`config.mk`:
```
export PLATFORM = ihp-sg13g2
export DESIGN_NAME = alu_result_stage
export DESIGN_NICKNAME = d
export VERILOG_FILES = /design/src/rtl/cpu_pkg.sv /design/src/rtl/alu_result_stage_fifo.sv /design/src/rtl/alu_result_stage.sv
export SDC_FILE = /design/constraint.sdc
export NUM_CORES = 1
export LEC_CHECK = 0
export BUFFER_PORTS_ARGS = -buffer_cell sg13g2_buf_2
export CAP_MARGIN = 30
export CORE_MARGIN = 20
export CORE_UTILIZATION = 58
export DETAILED_ROUTE_END_ITERATION = 10
export PLACE_DENSITY = 0.86
export RECOVER_POWER = 25
export SLEW_MARGIN = 30
export SYNTH_ARGS = -nofsm -noshare
export SYNTH_HDL_FRONTEND = slang
export SYNTH_HIERARCHICAL = 1
export SYNTH_SLANG_ARGS = --single-unit
```
`constraint.sdc`:
```
create_clock -name clk -period 1.65 [get_ports clk]
set_clock_uncertainty 0.15 [all_clocks]
set_input_delay 0.495 -clock clk [delete_from_list [all_inputs] [get_ports clk]]
set_output_delay 0.495 -clock clk [all_outputs]
set_load 0.03 [all_outputs]
```
`src/rtl/cpu_pkg.sv`:
```
// Shared CPU definitions: ALU opcodes and the result-buffer entry layout.
package cpu_pkg;

  localparam logic [4:0] OP_ADD = 5'b00011;
  localparam logic [4:0] OP_SUB = 5'b00100;
  localparam logic [4:0] OP_AND = 5'b01010;
  localparam logic [4:0] OP_OR  = 5'b01011;
  localparam logic [4:0] OP_MUL = 5'b01111;
  localparam logic [4:0] OP_DIV = 5'b10000;
  localparam logic [4:0] OP_NEG = 5'b10001;
  localparam logic [4:0] OP_NOT = 5'b10010;

  typedef struct packed {
    logic [63:0] rc;
    logic [4:0]  opcode;
    logic        zero;
  } entry_t;

  localparam int ENTRY_W = $bits(entry_t);

  // MUL and DIV are the only operations that produce an architectural HI/LO pair.
  function automatic logic writesHiLo(input logic [4:0] op);
    return (op == OP_MUL) || (op == OP_DIV);
  endfunction

endpackage

```
`src/rtl/alu_result_stage_fifo.sv`:
```
// In-order circular buffer of ALU result entries with valid/ready on both sides.
module result_fifo
  import cpu_pkg::*;
#(
  parameter  int DEPTH = 2,
  localparam int CW    = $clog2(DEPTH + 1)
) (
  input  logic               clk,
  input  logic               reset,
  input  logic               flush,
  input  logic               push_valid,
  output logic               push_ready,
  input  logic [ENTRY_W-1:0] push_data,
  output logic               pop_valid,
  input  logic               pop_ready,
  output logic [ENTRY_W-1:0] head_data,
  output logic [CW-1:0]      count
);

  localparam int            PW   = $clog2(DEPTH);
  localparam logic [CW-1:0] FULL = CW'(DEPTH);

  logic [ENTRY_W-1:0] mem_q [DEPTH];
  logic [PW-1:0]      head_q, head_d;
  logic [PW-1:0]      tail_q, tail_d;
  logic [CW-1:0]      count_q, count_d;
  logic               push;
  logic               pop;

  // No pass-through when full: acceptance depends only on stored occupancy.
  assign push_ready = (count_q < FULL);
  assign pop_valid  = (count_q != '0);
  assign push       = push_valid && push_ready && !flush;
  assign pop        = pop_valid && pop_ready && !flush;
  assign head_data  = mem_q[head_q];
  assign count      = count_q;

  always_comb begin
    head_d  = head_q;
    tail_d  = tail_q;
    count_d = count_q;
    if (flush) begin
      head_d  = '0;
      tail_d  = '0;
      count_d = '0;
    end else begin
      if (push) tail_d = tail_q + PW'(1);
      if (pop)  head_d = head_q + PW'(1);
      case ({push, pop})
        2'b10:   count_d = count_q + CW'(1);
        2'b01:   count_d = count_q - CW'(1);
        default: count_d = count_q;
      endcase
    end
  end

  always_ff @(posedge clk) begin
    if (!reset) begin
      head_q  <= '0;
      tail_q  <= '0;
      count_q <= '0;
      for (int i = 0; i < DEPTH; i++) mem_q[i] <= '0;
    end else begin
      head_q  <= head_d;
      tail_q  <= tail_d;
      count_q <= count_d;
      if (push) mem_q[tail_q] <= push_data;
    end
  end

endmodule

```
`src/rtl/alu_result_stage.sv`:
```
// ALU result stage: buffers results, presents the oldest as Z, and retires MUL/DIV into HI/LO.
module alu_result_stage
  import cpu_pkg::*;
#(
  parameter  int DEPTH = 2,
  localparam int CW    = $clog2(DEPTH + 1)
) (
  input  logic          clk,
  input  logic          reset,
  input  logic          in_valid,
  output logic          in_ready,
  input  logic [63:0]   in_rc,
  input  logic [4:0]    in_opcode,
  output logic          out_valid,
  input  logic          out_ready,
  output logic [31:0]   out_zhi,
  output logic [31:0]   out_zlo,
  output logic [4:0]    out_opcode,
  output logic          out_zero,
  input  logic          flush,
  input  logic [31:0]   bus_in,
  input  logic          hi_wr,
  input  logic          lo_wr,
  output logic [31:0]   hi_q,
  output logic [31:0]   lo_q,
  output logic [CW-1:0] count
);

  entry_t      inEntry;
  entry_t      headEntry;
  logic        retireHiLo;
  logic [31:0] hi_d;
  logic [31:0] lo_d;

  assign inEntry.rc     = in_rc;
  assign inEntry.opcode = in_opcode;
  assign inEntry.zero   = (in_rc[31:0] == 32'd0);

  result_fifo #(.DEPTH(DEPTH)) u_fifo (
    .clk        (clk),
    .reset      (reset),
    .flush      (flush),
    .push_valid (in_valid),
    .push_ready (in_ready),
    .push_data  (inEntry),
    .pop_valid  (out_valid),
    .pop_ready  (out_ready),
    .head_data  (headEntry),
    .count      (count)
  );

  assign out_zhi    = headEntry.rc[63:32];
  assign out_zlo    = headEntry.rc[31:0];
  assign out_opcode = headEntry.opcode;
  assign out_zero   = headEntry.zero;

  // A bus write is younger than the retiring entry, so it overrides that register only.
  assign retireHiLo = out_valid && out_ready && !flush && writesHiLo(headEntry.opcode);

  always_comb begin
    hi_d = hi_q;
    lo_d = lo_q;
    if (retireHiLo) begin
      hi_d = headEntry.rc[63:32];
      lo_d = headEntry.rc[31:0];
    end
    if (hi_wr) hi_d = bus_in;
    if (lo_wr) lo_d = bus_in;
  end

  always_ff @(posedge clk) begin
    if (!reset) begin
      hi_q <= '0;
      lo_q <= '0;
    end else begin
      hi_q <= hi_d;
      lo_q <= lo_d;
    end
  end

endmodule

```
Word-level counts from Yosys, hierarchy flattened. Memory sizes are Yosys's and may differ from the RTL's. A register that Yosys moved wholly into a read port is not among the register bits. Index checks and enable logic that the tools add are counted.

Add/sub/neg operators: 4. Order comparisons: 1. Eq/ne operators: 4. Mux-type cells: 14. Bitwise operators: 1. Reduce and logical (&&, ||, !) cells: 14.

Operators with widths (number): 32-bit two-way mux (4); 70-bit two-way mux (1); 70-bit OR reduction (1); 32-bit logical NOT (1); 1-bit two-way mux (8); 2-bit nonzero test (4); 5-bit by 4-bit == test with 1-bit output (second input constant) (1); 5-bit == test (second input constant) (1); 1-bit logical AND (5); 2-bit one-hot mux with 2 select lines (1); 1-bit adder (second input constant) (2); 2-bit by 1-bit adder with 2-bit output (second input constant) (1); 2-bit by 1-bit == test with 1-bit output (second input constant) (1); 2-bit == test (second input constant) (1); 2-bit < comparator (second input constant) (1); 2-bit OR reduction (1); 2-bit by 1-bit subtractor with 2-bit output (second input constant) (1); 1-bit logical NOT (1); 1-bit logical OR (1); 1-bit NOT (1).

Bits in registers: 68. Memory bits (writable): 140. Bits of input ports: 108. Memories: 1.

Memories: u_fifo.mem_q (depth 2, bits a word 70, rd ports 1, clocked after memory_dff 1, write ports 2, line alu_result_stage_fifo.sv:23) `logic [ENTRY_W-1:0] mem_q [DEPTH];`.

Longest topological paths before layout. Gate-level depths: netlist of run 1.

Word-level depth: 8. Gate-level depth with buffers: 9. Depth with buffers taken out: 5.

By module. The synthesis of run 1 kept the hierarchy.

Modules (own cells, without submodules): result_fifo (instances 1, cells an instance 636, area each 14047.0 um^2, seq. area each 7103.4 um^2); alu_result_stage (instances 1, cells an instance 622, area each 10782.4 um^2, seq. area each 3135.3 um^2).

Worst setup path after synthesis of run 1. OpenSTA, ideal clock, no wires.

Kind: flip-flop to flip-flop. From: register (tool-made name). To: register hi_q[0]. Arrival time: 1357 ps. Required time: 1373 ps. Path slack: 16 ps. Cell stages (with the launch flop): 10. Buffers on the path: 4. Clock period less this slack: 1634 ps. Path through: dfrbpq_1 > buf_1 > buf_2 > mux2_1 > nand2b_2 > or4_2 > buf_16 > buf_16 > nand3_1 > nand3_1.

RTL lines: end signal: assignment (line alu_result_stage.sv:76) `hi_q <= hi_d;`; end: declaration (line alu_result_stage.sv:24) `output logic [31:0] hi_q,`.

==> results.py, run 1 <==
metrics = {
    "placed_design": {
        "pre_cts_ws_ns": -0.01757,
        "dpl.cell_count": 1819,
        "port_buffers": 245,
        "place.gp.congestion": 0.5794,
        "dp_hpwl_um": 49700,
    },
    "clocking": {
        "cts_sinks": 209,
        "cts_tree": "done",
        "clk_latency_ns": 0.30,
        "htree_levels": 2,
        "cts_buffers": 32,
        "cts.path.max_buffers": 3,
        "clk_pin_slew_worst_paths_ns": 0.03,
        "hold_buffers": 0,
        "root_buffer": "buf_8",
    },
    "logic_synthesis": {
        "synth_area_leader_cell": "dfrbpq_1",
        "ys_seq_area_share_pct": 41.24,
        "ys_seq_elements": 209,
        "synthesis.area_um2": 24830,
        "postSynthCellCount": 1258,
        "synth_area_per_cell_um2": 19.74,
        "ys_top_cells_by_area": "dfrbpq_1, mux2_1, and2_1, buf_16, mux2_2",
        "synth_top_area_share_pct": 41.24,
        "synthFlopType": "dfrbpq_1",
        "ys_types": 34,
        "yosys_warnings": 4,
    },
    "route": {
        "dr_total_vias": 12400,
        "drc": 0,
        "routedWlPerCell_um": 33.34,
        "drt-initial-drc-count": 1032,
        "viasPerCell": 6.402,
        "wl_um": 64540,
        "drt.antenna.violating_nets": 0,
        "firstDrtPassIters": 5,
    },
    "power_and_ir_drop": {
        "vdd_ir_drop_max_v": 0.01558,
        "p_leak_nw": 973.3,
        "p_total_mw": 13.25,
        "p_per_area_nw_per_um2": 419.7,
    },
    "die": {
        "rows": 54,
        "fp.dieArea_um2": 60970,
        "core-area_um2": 42130,
        "die_h_um": 246.9,
        "n_tap_cell": 0,
        "die_x_um": 246.9,
        "start_util_pct": 58.94,
        "io_pins": 246,
    },
    "setup_path": {
        "critPathMaxFanout": 8,
        "critPathKind": "flip-flop to flip-flop",
        "rr_endpoint": "lo_q[28]$_SDFFE_PN0P_",
        "r2r_setup_slack_ns": -0.09,
        "reg2reg_depth": 11,
        "arrival_ns": 1.74,
        "endpoint": "lo_q[28]$_SDFFE_PN0P_",
        "worst-endpoint-required_ns": 1.66,
        "end_kind": "flip-flop",
        "critPathLaunchType": "flip-flop",
    },
    "global_routing": {
        "grt_pass1_vias": 11890,
        "grt-ovfl-total": 0,
        "grt_max_degree": 9,
        "grt_use_total_pct": 13.15,
        "antenna_found_initial": 0,
        "grt_pass1_wl_um": 91940,
    },
    "sta": {
        "setup_violations": 91,
        "setup_ws_ns": -0.08563,
        "final_max_slew_viol_count": 0,
        "post-route-period-util_pct": 105.2,
        "drv_fanout": 0,
        "fin_crit_ns": 1.736,
        "maxSlewHeadroom_pct": 89.22,
        "max_slew.worst_pin.slew_ns": 0.2703,
        "max_clock_freq_ghz": 0.5762,
        "rsz0062_at_grt": "true",
        "finalHoldViolCount": 0,
    },
    "finish": {
        "layout.nets": 2043,
        "fill_cells": 1624,
        "area_growth_pct": 27.13,
        "drive_above_1_share_pct": 30.06,
        "stdcell_count": 1936,
        "insertedDiodeCount": 0,
    },
    "run_status": {
        "failed_checks": "negative setup slack",
        "status": "complete, but fails checks",
    },
    "run": {
        "max_cap_violations": 0,
    },
    "worst_hold_path": {
        "worst_hold_path_type": "flip-flop to flip-flop",
    },
}
==> through the flow <==
| stage | hold WS, ns | setup TNS (ns) | area (um^2) | util [%] |
|---|---|---|---|---|
| 4_1_cts | 0.2077 | -3.342 | 30790 | 73.08 |
| 6_report | 0.2091 | -2.979 | 31570 | 74.93 |
| 3_3_place_gp | 0.1835 | 0 | 28040 | 66.56 |
| 3_5_place_dp | 0.1946 | -0.04619 | 28050 | 66.58 |
| 2_1_floorplan | 0.1690 | 0 | 26330 | - |
| 5_1_grt | 0.2359 | -9.922 | 31570 | 74.93 |
==> repair_timing <==
action,CTS,global route
setup buffers,50,32
setup endpoints to repair,67,123
gates resized for setup,173,81
pin swaps,2,22
==> kinds of logic (layout without fill, tap and decap cells) <==
| logic type | after synthesis | after routing | synth area share [%] |
|---|---|---|---|
| buffers and inverters | 138 | 609 | 11.89 |
| multiplexers | 275 | 275 | 20.53 |
| AND/OR/NAND/NOR | 500 | 500 | 20.88 |
| AO/OA/AOI/OAI | 132 | 132 | 5.288 |
| flip-flops | 209 | 209 | 41.24 |
| XOR/XNOR | 2 | 2 | 0.1169 |
| other | 2 | 209 | 0.05846 |
==> worst max-delay path, stage by stage, from the launching register on <==
cell,delay (ns)
dfrbpq_2,0.19
buf_8,0.08
buf_8,0.07
buf_16,0.06
mux2_1,0.17
nand2b_2,0.12
or4_2,0.29
buf_2,0.12
buf_8,0.09
buf_16,0.08
nand3_1,0.04
nand3_1,0.11
==> cell type report <==
class	instances	area [um^2]	area share, %
Timing Repair Buffer	571	6639	21.03
Tie cell	209	1517	4.805
Clock buffer	34	1433	4.541
Clock inverter	1	5.443	0.01724
Multi-Input combinational cell	909	11710	37.08
Sequential cell	209	10240	32.44
Inverter	3	27.22	0.08621
==> worst min-delay path by stage <==
| stage | from | to | slack [ns] | depth (start not counted) |
|---|---|---|---|---|
| after detailed placement | u_fifo/tail_q$_SDFFE_PP0P_ | u_fifo/tail_q$_SDFFE_PP0P_ | 0.19 | 2 |
| final | u_fifo/head_q$_SDFFE_PP0P_ | u_fifo/head_q$_SDFFE_PP0P_ | 0.21 | 2 |
| after floorplan | u_fifo/tail_q$_SDFFE_PP0P_ | u_fifo/tail_q$_SDFFE_PP0P_ | 0.17 | 2 |
| after CTS | u_fifo/head_q$_SDFFE_PP0P_ | u_fifo/head_q$_SDFFE_PP0P_ | 0.21 | 2 |
| after global routing | u_fifo/head_q$_SDFFE_PP0P_ | u_fifo/head_q$_SDFFE_PP0P_ | 0.24 | 2 |
| after global placement | u_fifo/tail_q$_SDFFE_PP0P_ | u_fifo/tail_q$_SDFFE_PP0P_ | 0.18 | 2 |
==> power breakdown <==
part / switching [mW] / internal [mW]
combinational: 0.926 / 0.822
sequential: 0.0864 / 7.16
clock: 1.50 / 2.76
total: 2.51 / 10.7
==> placed cells by master, fill, tap and decap left out <==
master | netlist | layout
nor2_1 | 5 | 5
or4_2 | 1 | 1
buf_2 | 37 | 229
buf_1 | 23 | 201
dfrbpq_1 | 209 | 208
buf_8 | 28 | 84
xor2_1 | 1 | 1
a22oi_1 | 65 | 65
nand3_1 | 128 | 128
nor4_2 | 1 | 1
inv_1 | 1 | 2
nand2b_1 | 2 | 2
nor3_2 | 1 | 1
buf_4 | 12 | 51
nand3b_1 | 1 | 1
nand4_1 | 3 | 3
o21ai_1 | 66 | 66
and3_1 | 2 | 2
a21oi_1 | 1 | 1
xnor2_1 | 1 | 1
tiehi | 2 | 209
or2_2 | 1 | 1
nand2_1 | 1 | 1
and4_1 | 65 | 65
nand2b_2 | 2 | 2
buf_16 | 35 | 40
and2_1 | 212 | 212
dfrbpq_2 | 0 | 1
mux2_2 | 59 | 105
nor4_1 | 8 | 8
nor2b_1 | 2 | 3
nor2b_2 | 3 | 2
mux2_1 | 216 | 170
inv_4 | 2 | 2
and3_2 | 62 | 62
==> layer usage <==
metal	GRT usage [%]	part of all wire [%]	wire [um]	vias up
Metal4	1.904	9.7	6273	13
Metal3	19.09	40	25880	776
Metal2	33.40	50	32300	5726
Metal1	-	-	-	5880
Metal5	0	0.13	87	-
==> cell usage after synthesis (2+ instances only) <==
cell / number
a22oi_1: 65
and2_1: 212
and3_1: 2
and3_2: 62
and4_1: 65
buf_1: 23
buf_16: 35
buf_2: 37
buf_4: 12
buf_8: 28
dfrbpq_1: 209
inv_4: 2
mux2_1: 216
mux2_2: 59
nand2b_1: 2
nand2b_2: 2
nand3_1: 128
nand4_1: 3
nor2_1: 5
nor2b_1: 2
nor2b_2: 3
nor4_1: 8
o21ai_1: 66
tiehi: 2
==> flip-flops by register name (all words and copies together) (netlist names), named ones only <==
signal / count
hi_q: 32
lo_q: 32
u_fifo/count: 2
u_fifo/head_q: 1
u_fifo/mem_q: 140
u_fifo/tail_q: 1
Note: power is estimated with default switching activity, not from simulation.
==> run 2, diff against run 1 <==
--- a/config.mk
+++ b/config.mk
@@ -8,12 +8,12 @@
 export BUFFER_PORTS_ARGS = -buffer_cell sg13g2_buf_2
 export CAP_MARGIN = 30
 export CORE_MARGIN = 20
-export CORE_UTILIZATION = 58
+export CORE_UTILIZATION = 56
 export DETAILED_ROUTE_END_ITERATION = 10
 export PLACE_DENSITY = 0.86
 export RECOVER_POWER = 25
 export SLEW_MARGIN = 30
 export SYNTH_ARGS = -nofsm -noshare
 export SYNTH_HDL_FRONTEND = slang
-export SYNTH_HIERARCHICAL = 1
 export SYNTH_SLANG_ARGS = --single-unit
+export TNS_END_PERCENT = 30
==> constraint.sdc (replaced) <==
create_clock -name clk -period 1.7 [get_ports clk]
set_clock_uncertainty 0.15 [all_clocks]
set_input_delay 0.51 -clock clk [delete_from_list [all_inputs] [get_ports clk]]
set_output_delay 0.51 -clock clk [all_outputs]
set_load 0.03 [all_outputs]
==> run 2 against run 1 <==
  * The flow still finishes with violations (negative setup slack)
  * Area after synthesis down 22%
  * Combinational power fell by 39%
  * Utilization grew 2.4 points
  * Register-to-register slack better by 0.09 ns
  * Clock power down 3%
  * Die area shrank 16%
  * Synthesized cell count is 13% lower
  * Final area decreased by 17%
  * Sequential share of layout area increased by 6.7 points
  * Worst setup slack gained 0.071 ns
  * Largest cell class is now flip-flops and latches
==> results.py, run 2 <==
metrics = {
    "run_status": {
        "status": "complete, but fails checks",
        "failed_checks": "negative setup slack",
    },
    "power_and_ir_drop": {
        "p_per_area_nw_per_um2": 465.0,
        "p_total_mw": 12.16,
        "p_leak_nw": 693.4,
        "vdd_ir_drop_max_v": 0.009323,
    },
    "sta": {
        "drv_fanout": 0,
        "setup_ws_ns": -0.01451,
        "fin_crit_ns": 1.715,
        "post-route-period-util_pct": 100.9,
        "finalHoldViolCount": 0,
        "max_slew.worst_pin.slew_ns": 0.3358,
        "setup_violations": 6,
        "max_clock_freq_ghz": 0.5833,
        "final_max_slew_viol_count": 0,
        "maxSlewHeadroom_pct": 86.61,
        "rsz0062_at_grt": "true",
    },
    "clocking": {
        "cts_buffers": 32,
        "cts_sinks": 209,
        "cts.path.max_buffers": 3,
        "cts_tree": "done",
        "clk_latency_ns": 0.30,
        "root_buffer": "buf_8",
        "htree_levels": 2,
        "clk_pin_slew_worst_paths_ns": 0.03,
    },
    "global_routing": {
        "use_metal4_pct": 0.6768,
        "use_metal3_pct": 18.77,
        "grt-ovfl-total": 0,
        "grt_pass1_vias": 10120,
        "grt_pass1_wl_um": 74580,
        "antenna_found_initial": 0,
        "metal2_usage_pct": 32.75,
        "grt_max_degree": 9,
        "grt_use_total_pct": 12.64,
        "busiest_layer": "Metal2",
    },
    "route": {
        "dr_total_vias": 9979,
        "firstDrtPassIters": 4,
        "drt-initial-drc-count": 823,
        "wl_um": 51060,
        "routedWlPerCell_um": 30.17,
        "drc": 0,
        "viasPerCell": 5.898,
        "drt.antenna.violating_nets": 0,
    },
    "logic_synthesis": {
        "ys_top_cells_by_area": "dfrbpq_1, a22oi_1, mux2_1, nand3_1, a21o_1",
        "synthesis.area_um2": 19460,
        "muxShareOfSynthArea_pct": 6.641,
        "synth_area_per_cell_um2": 17.74,
        "synth_compound_area_share_pct": 12.22,
        "ys_seq_area_share_pct": 52.63,
        "yosys_warnings": 1,
        "synth-xor-area-share_pct": 0.1492,
        "synth.most_common_cell": "dfrbpq_1",
        "synthTopCellsByCount": "dfrbpq_1, inv_1, a22oi_1",
        "synthFlopType": "dfrbpq_1",
        "synth_area_leader_cell": "dfrbpq_1",
        "synth_comb_area_leader": "simple AND/OR/NAND/NOR gates",
        "synth_top_area_share_pct": 52.63,
        "postSynthCellCount": 1097,
        "ys_seq_elements": 209,
        "synth-simple-area-share_pct": 17.23,
        "ys_types": 26,
    },
    "finish": {
        "fill_cells": 1344,
        "post-route-cell-area_um2": 26140,
        "mostFrequentLayoutCell": "tiehi",
        "area_growth_pct": 34.35,
        "layout.nets": 1799,
        "insertedDiodeCount": 0,
        "seqCellArea_um2": 10240,
        "top_regs": "u_fifo.mem_q x140, hi_q x32, lo_q x32",
        "top_register": "u_fifo.mem_q",
        "multi_input_area_um2": 7107,
        "largest_reg_flops": 140,
        "drive_above_1_share_pct": 21.75,
        "mostFrequentLayoutCells": "tiehi, dfrbpq_1, buf_2",
    },
    "worst_hold_path": {
        "hp-start": "u_fifo.mem_q[0][65]$_SDFFCE_PN0P_",
        "worst_hold_path_type": "flip-flop to flip-flop",
        "holdPathStages": 2,
        "hold_end": "u_fifo.mem_q[0][65]$_SDFFCE_PN0P_",
    },
    "setup_path": {
        "crit_slowest_cell": "dfrbpq_2",
        "r2r_setup_slack_ns": 0,
        "critPathLaunchType": "flip-flop",
        "critPathKind": "flip-flop to primary output",
        "worst-endpoint-required_ns": 1.04,
        "arrival_ns": 1.05,
        "end_kind": "primary output",
        "cp_cell_sequence": "buf_8 -> buf_16 -> buf_16 -> mux2_2 -> buf_8",
        "reg2reg_depth": 11,
        "slowest_delay_ns": 0.20,
        "rr_endpoint": "lo_q[29]$_SDFFE_PN0P_",
        "critPathMaxFanout": 8,
    },
    "placed_design": {
        "port_buffers": 245,
        "dp_hpwl_um": 39430,
        "pre_cts_ws_ns": -0.1364,
        "place_area_um2": 23690,
        "place.gp.congestion": 0.5682,
    },
    "die": {
        "core-area_um2": 33790,
        "die_x_um": 226.4,
        "fp.dieArea_um2": 51260,
        "n_tap_cell": 0,
        "start_util_pct": 57.58,
        "io_pins": 246,
        "rows": 48,
        "die_h_um": 226.4,
    },
    "run": {
        "max_cap_violations": 0,
    },
}
-- run 2: worst max-delay path, delay by kind of cell (launching register included) --
kind	cells	cell delay [ns]
multiplexers	1	0.20
flip-flops	1	0.20
buffers and inverters	4	0.34
-- run 2: cells by family (layout without fill, tap and decap cells) --
kind of cell	after synthesis	in the layout
AOI/OAI and AO/OA	209	209
xor gates and xnor gates	2	2
buffers and inverters	250	637
DFF	209	209
muxes	71	71
other	1	209
and+or+nand+nor	355	355
-- run 2: area by class of cell --
| type | instances | share of cell area (%) |
|---|---|---|
| flip-flops and latches | 209 | 39.17 |
| multi-input cells | 637 | 27.19 |
| clock inverters | 1 | 0.02082 |
| tie cells | 209 | 5.802 |
| clock buffers | 34 | 5.483 |
| repair buffers | 459 | 19.36 |
| inverters | 143 | 2.978 |
-- run 2: timing repair --
action / 4_1_cts / 5_1_grt
pin swaps: 1 / 2
setup endpoints to repair: 64 / 129
setup buffers: 27 / 6
resized for setup: 87 / 73
hold buffers: 0 / 0
-- run 2: worst max-delay path by stage --
stage                          from                                end  slack [ns]  cells past startpoint
after detailed placement  out_ready              hi_q[27]$_SDFFE_PN0P_       -0.14                     10
after floorplan           flip-flop                         out_zhi[0]        0.21                      4
after global routing      flip-flop               hi_q[3]$_SDFFE_PN0P_       -0.08                     10
final                     flip-flop                        out_zlo[21]       -0.01                      5
after CTS                 flip-flop                        out_zlo[30]       -0.04                      5
after global placement     in_valid  u_fifo.mem_q[0][64]$_SDFFCE_PN0P_       -0.05                      8
-- run 2: per-stage QoR --
stage	hold WS (ns)	utilization (%)	std cells	TNS [ns]
floorplan	0.1418	-	1305	0
global placement	0.1515	70.03	1620	-1.005
detailed placement	0.1580	70.11	1624	-3.214
CTS	0.1658	76.37	1686	-0.4647
global route	0.1737	77.36	1692	-5.231
finish	0.1683	77.36	1692	-0.03831
-- run 2: power breakdown --
part | switching (mW) | internal (mW) | total [mW]
clock network | 1.44 | 2.68 | 4.12
registers | 0.0682 | 6.89 | 6.96
logic | 0.630 | 0.444 | 1.07
total | 2.14 | 10.0 | 12.2
-- run 2: metal layers --
metal   routed length, um  up-vias
Metal5                 15        -
Metal4               2694        2
Metal3              21210      364
Metal2              27140     4641
Metal1                  -     4972
==> run 3, diff against run 2 <==
--- a/config.mk
+++ b/config.mk
@@ -16,4 +16,4 @@
 export SYNTH_ARGS = -nofsm -noshare
 export SYNTH_HDL_FRONTEND = slang
 export SYNTH_SLANG_ARGS = --single-unit
-export TNS_END_PERCENT = 30
+export TNS_END_PERCENT = 5
==> run 3 against run 2 <==
  * The flow still finishes with violations (negative setup slack)
  * Final area is 0.37% lower
  * Largest cell class unchanged
  * Hold slack worse by 0.0015 ns
  * Sequential share of layout area is 0.15 points higher
  * Sequential cell count stayed put
  * Register-to-register slack hardly changed
  * Final cell count is 0.47% lower
  * Die area stayed put
==> results.py, run 3 (synthesis gave the netlist of run 2 again) <==
metrics = {
    "run_status": {
        "status": "complete, but fails checks",
        "failed_checks": "negative setup slack",
    },
    "finish": {
        "top_regs": "u_fifo.mem_q x140, hi_q x32, lo_q x32",
        "multi_input_area_um2": 7102,
        "seqCellArea_um2": 10240,
        "largest_reg_flops": 140,
        "mostFrequentLayoutCells": "tiehi, dfrbpq_1, buf_2",
        "post-route-cell-area_um2": 26040,
        "drive_above_1_share_pct": 21.73,
        "layout.nets": 1791,
        "insertedDiodeCount": 0,
        "area_growth_pct": 33.85,
        "top_register": "u_fifo.mem_q",
        "mostFrequentLayoutCell": "tiehi",
        "fill_cells": 1350,
        "stdcell_count": 1684,
    },
    "setup_path": {
        "critPathMaxFanout": 8,
        "slowest_delay_ns": 0.20,
        "arrival_ns": 1.73,
        "cp_cell_sequence": "buf_8 -> buf_2 -> mux2_1 -> nor2b_1 -> nand4_1 -> buf_4 -> buf_4 -> buf_8 -> buf_4 -> a21o_1 -> nand3_1",
        "r2r_setup_slack_ns": -0.008,
        "path_buf_inv": 6,
        "end_kind": "flip-flop",
        "crit_slowest_cell": "dfrbpq_2",
        "critPathKind": "flip-flop to flip-flop",
        "reg2reg_depth": 11,
        "worst-endpoint-required_ns": 1.73,
        "crit_family": "buffers and inverters",
        "rr_endpoint": "lo_q[29]$_SDFFE_PN0P_",
        "critPathLaunchType": "flip-flop",
        "cp_common_cell": "buf_4",
    },
    "die": {
        "core-area_um2": 33790,
        "rows": 48,
        "fp.dieArea_um2": 51260,
        "start_util_pct": 57.58,
        "die_x_um": 226.4,
        "n_tap_cell": 0,
        "die_h_um": 226.4,
        "io_pins": 246,
    },
    "route": {
        "routedWlPerCell_um": 29.62,
        "highest_layer": "Metal5",
        "viasPerCell": 5.890,
        "firstDrtPassIters": 4,
        "drc": 0,
        "dr_wl_metal4_um": 2764,
        "wl_metal2_um": 26170,
        "route.metal3.wl_um": 20930,
        "drt-initial-drc-count": 752,
        "wl_um": 49880,
        "drt.antenna.violating_nets": 0,
        "dr_total_vias": 9919,
    },
    "clocking": {
        "hold_buffers": 0,
        "cts_tree": "done",
        "root_buffer": "buf_8",
        "htree_levels": 2,
        "cts_sinks": 209,
        "clk_pin_slew_worst_paths_ns": 0.03,
        "cts.path.max_buffers": 3,
        "cts_buffers": 32,
        "clk_latency_ns": 0.30,
    },
    "sta": {
        "setup_tns_ns": -0.03385,
        "final_max_slew_viol_count": 0,
        "max_slew.worst_pin.slew_ns": 0.3471,
        "post-route-period-util_pct": 100.4,
        "rsz0062_at_grt": "true",
        "max_clock_freq_ghz": 0.5856,
        "finalHoldViolCount": 0,
        "maxSlewHeadroom_pct": 86.16,
        "setup_ws_ns": -0.007586,
        "whs_ns": 0.1668,
        "setup_violations": 6,
        "drv_fanout": 0,
        "fin_crit_ns": 1.708,
    },
    "power_and_ir_drop": {
        "p_leak_nw": 697.5,
        "switching_power_mw": 2.117,
        "swShare_pct": 17.46,
        "clockPowerShare_pct": 33.9,
        "p_total_mw": 12.13,
        "power_frac_seq_pct": 57.4,
        "p_per_area_nw_per_um2": 465.6,
        "combPwrFrac_pct": 8.7,
        "p_int_mw": 10.01,
        "vdd_ir_drop_max_v": 0.008688,
    },
    "global_routing": {
        "grt_use_total_pct": 12.49,
        "grt_pass1_wl_um": 73810,
        "grt-ovfl-total": 0,
        "grt_pass1_vias": 10070,
        "antenna_found_initial": 0,
        "grt_max_degree": 9,
    },
    "placed_design": {
        "dpl.cell_count": 1624,
        "port_buffers": 245,
        "place_area_um2": 23690,
        "place.gp.congestion": 0.5682,
        "dp_hpwl_um": 39430,
    },
    "worst_hold_path": {
        "hp-start": "u_fifo.mem_q[0][12]$_SDFFCE_PN0P_",
        "worst_hold_path_type": "flip-flop to flip-flop",
        "hold_end": "u_fifo.mem_q[0][12]$_SDFFCE_PN0P_",
        "holdPathStages": 2,
    },
    "run": {
        "max_cap_violations": 0,
    },
}
==> run 3: worst reg2reg max path, delay by kind of cell (launching register included) <==
| family | cells | stage delay [ns] |
|---|---|---|
| AOI/OAI and AO/OA | 1 | 0.12 |
| buffers and inverters | 6 | 0.60 |
| DFF | 1 | 0.20 |
| muxes | 1 | 0.20 |
| and+or+nand+nor | 3 | 0.31 |
==> run 3: power by group through the flow <==
stage	Clock, mW	Combinational, mW	Sequential (mW)
floorplan	0	0.476	7.07
detailed placement	0	0.974	7.01
global placement	0	0.956	7.01
global route	4.29	1.14	6.97
finish	4.11	1.06	6.96
CTS	4.12	1.02	6.96
==> run 3: through the flow <==
stage / setup slack [ns] / utilization, %
final: -0.007586 / 77.07
after global routing: -0.08345 / 77.07
after CTS: -0.03779 / 76.12
after detailed placement: -0.1364 / 70.11
after global placement: -0.04881 / 70.03
after floorplan: 0.2058 / -
==> run 3: worst max-delay path by stage <==
stage / from / to / slack [ns] / cells past startpoint
finish: flip-flop / lo_q[29]$_SDFFE_PN0P_ / -0.008 / 11
global placement: in_valid / u_fifo.mem_q[0][64]$_SDFFCE_PN0P_ / -0.05 / 8
CTS: flip-flop / out_zlo[15] / -0.04 / 5
global route: flip-flop / hi_q[3]$_SDFFE_PN0P_ / -0.08 / 10
detailed placement: out_ready / hi_q[27]$_SDFFE_PN0P_ / -0.14 / 10
floorplan: flip-flop / out_zhi[0] / 0.21 / 4
==> run 3: repair_timing <==
item | in CTS | in global routing
setup buffers | 23 | 2
cloned | 0 | 0
setup endpoints to repair | 64 | 126
pin swaps | 1 | 2
hold endpoints to repair | 0 | 0
resized for setup | 82 | 71
==> run 3: layout make-up <==
class                   instances  area share, %
flip-flops and latches        209          39.32
multi-input cells             637          27.27
repair buffers                451          19.07
tie cells                     209          5.824
clock buffers                  34          5.504
inverters                     143          2.989
clock inverters                 1        0.02090
==> run 3: metal layers <==
layer	vias to the layer above	global-route usage [%]
Metal1	4963	-
Metal2	4588	32.23
Metal3	366	18.72
Metal4	2	0.5911
Metal5	-	0
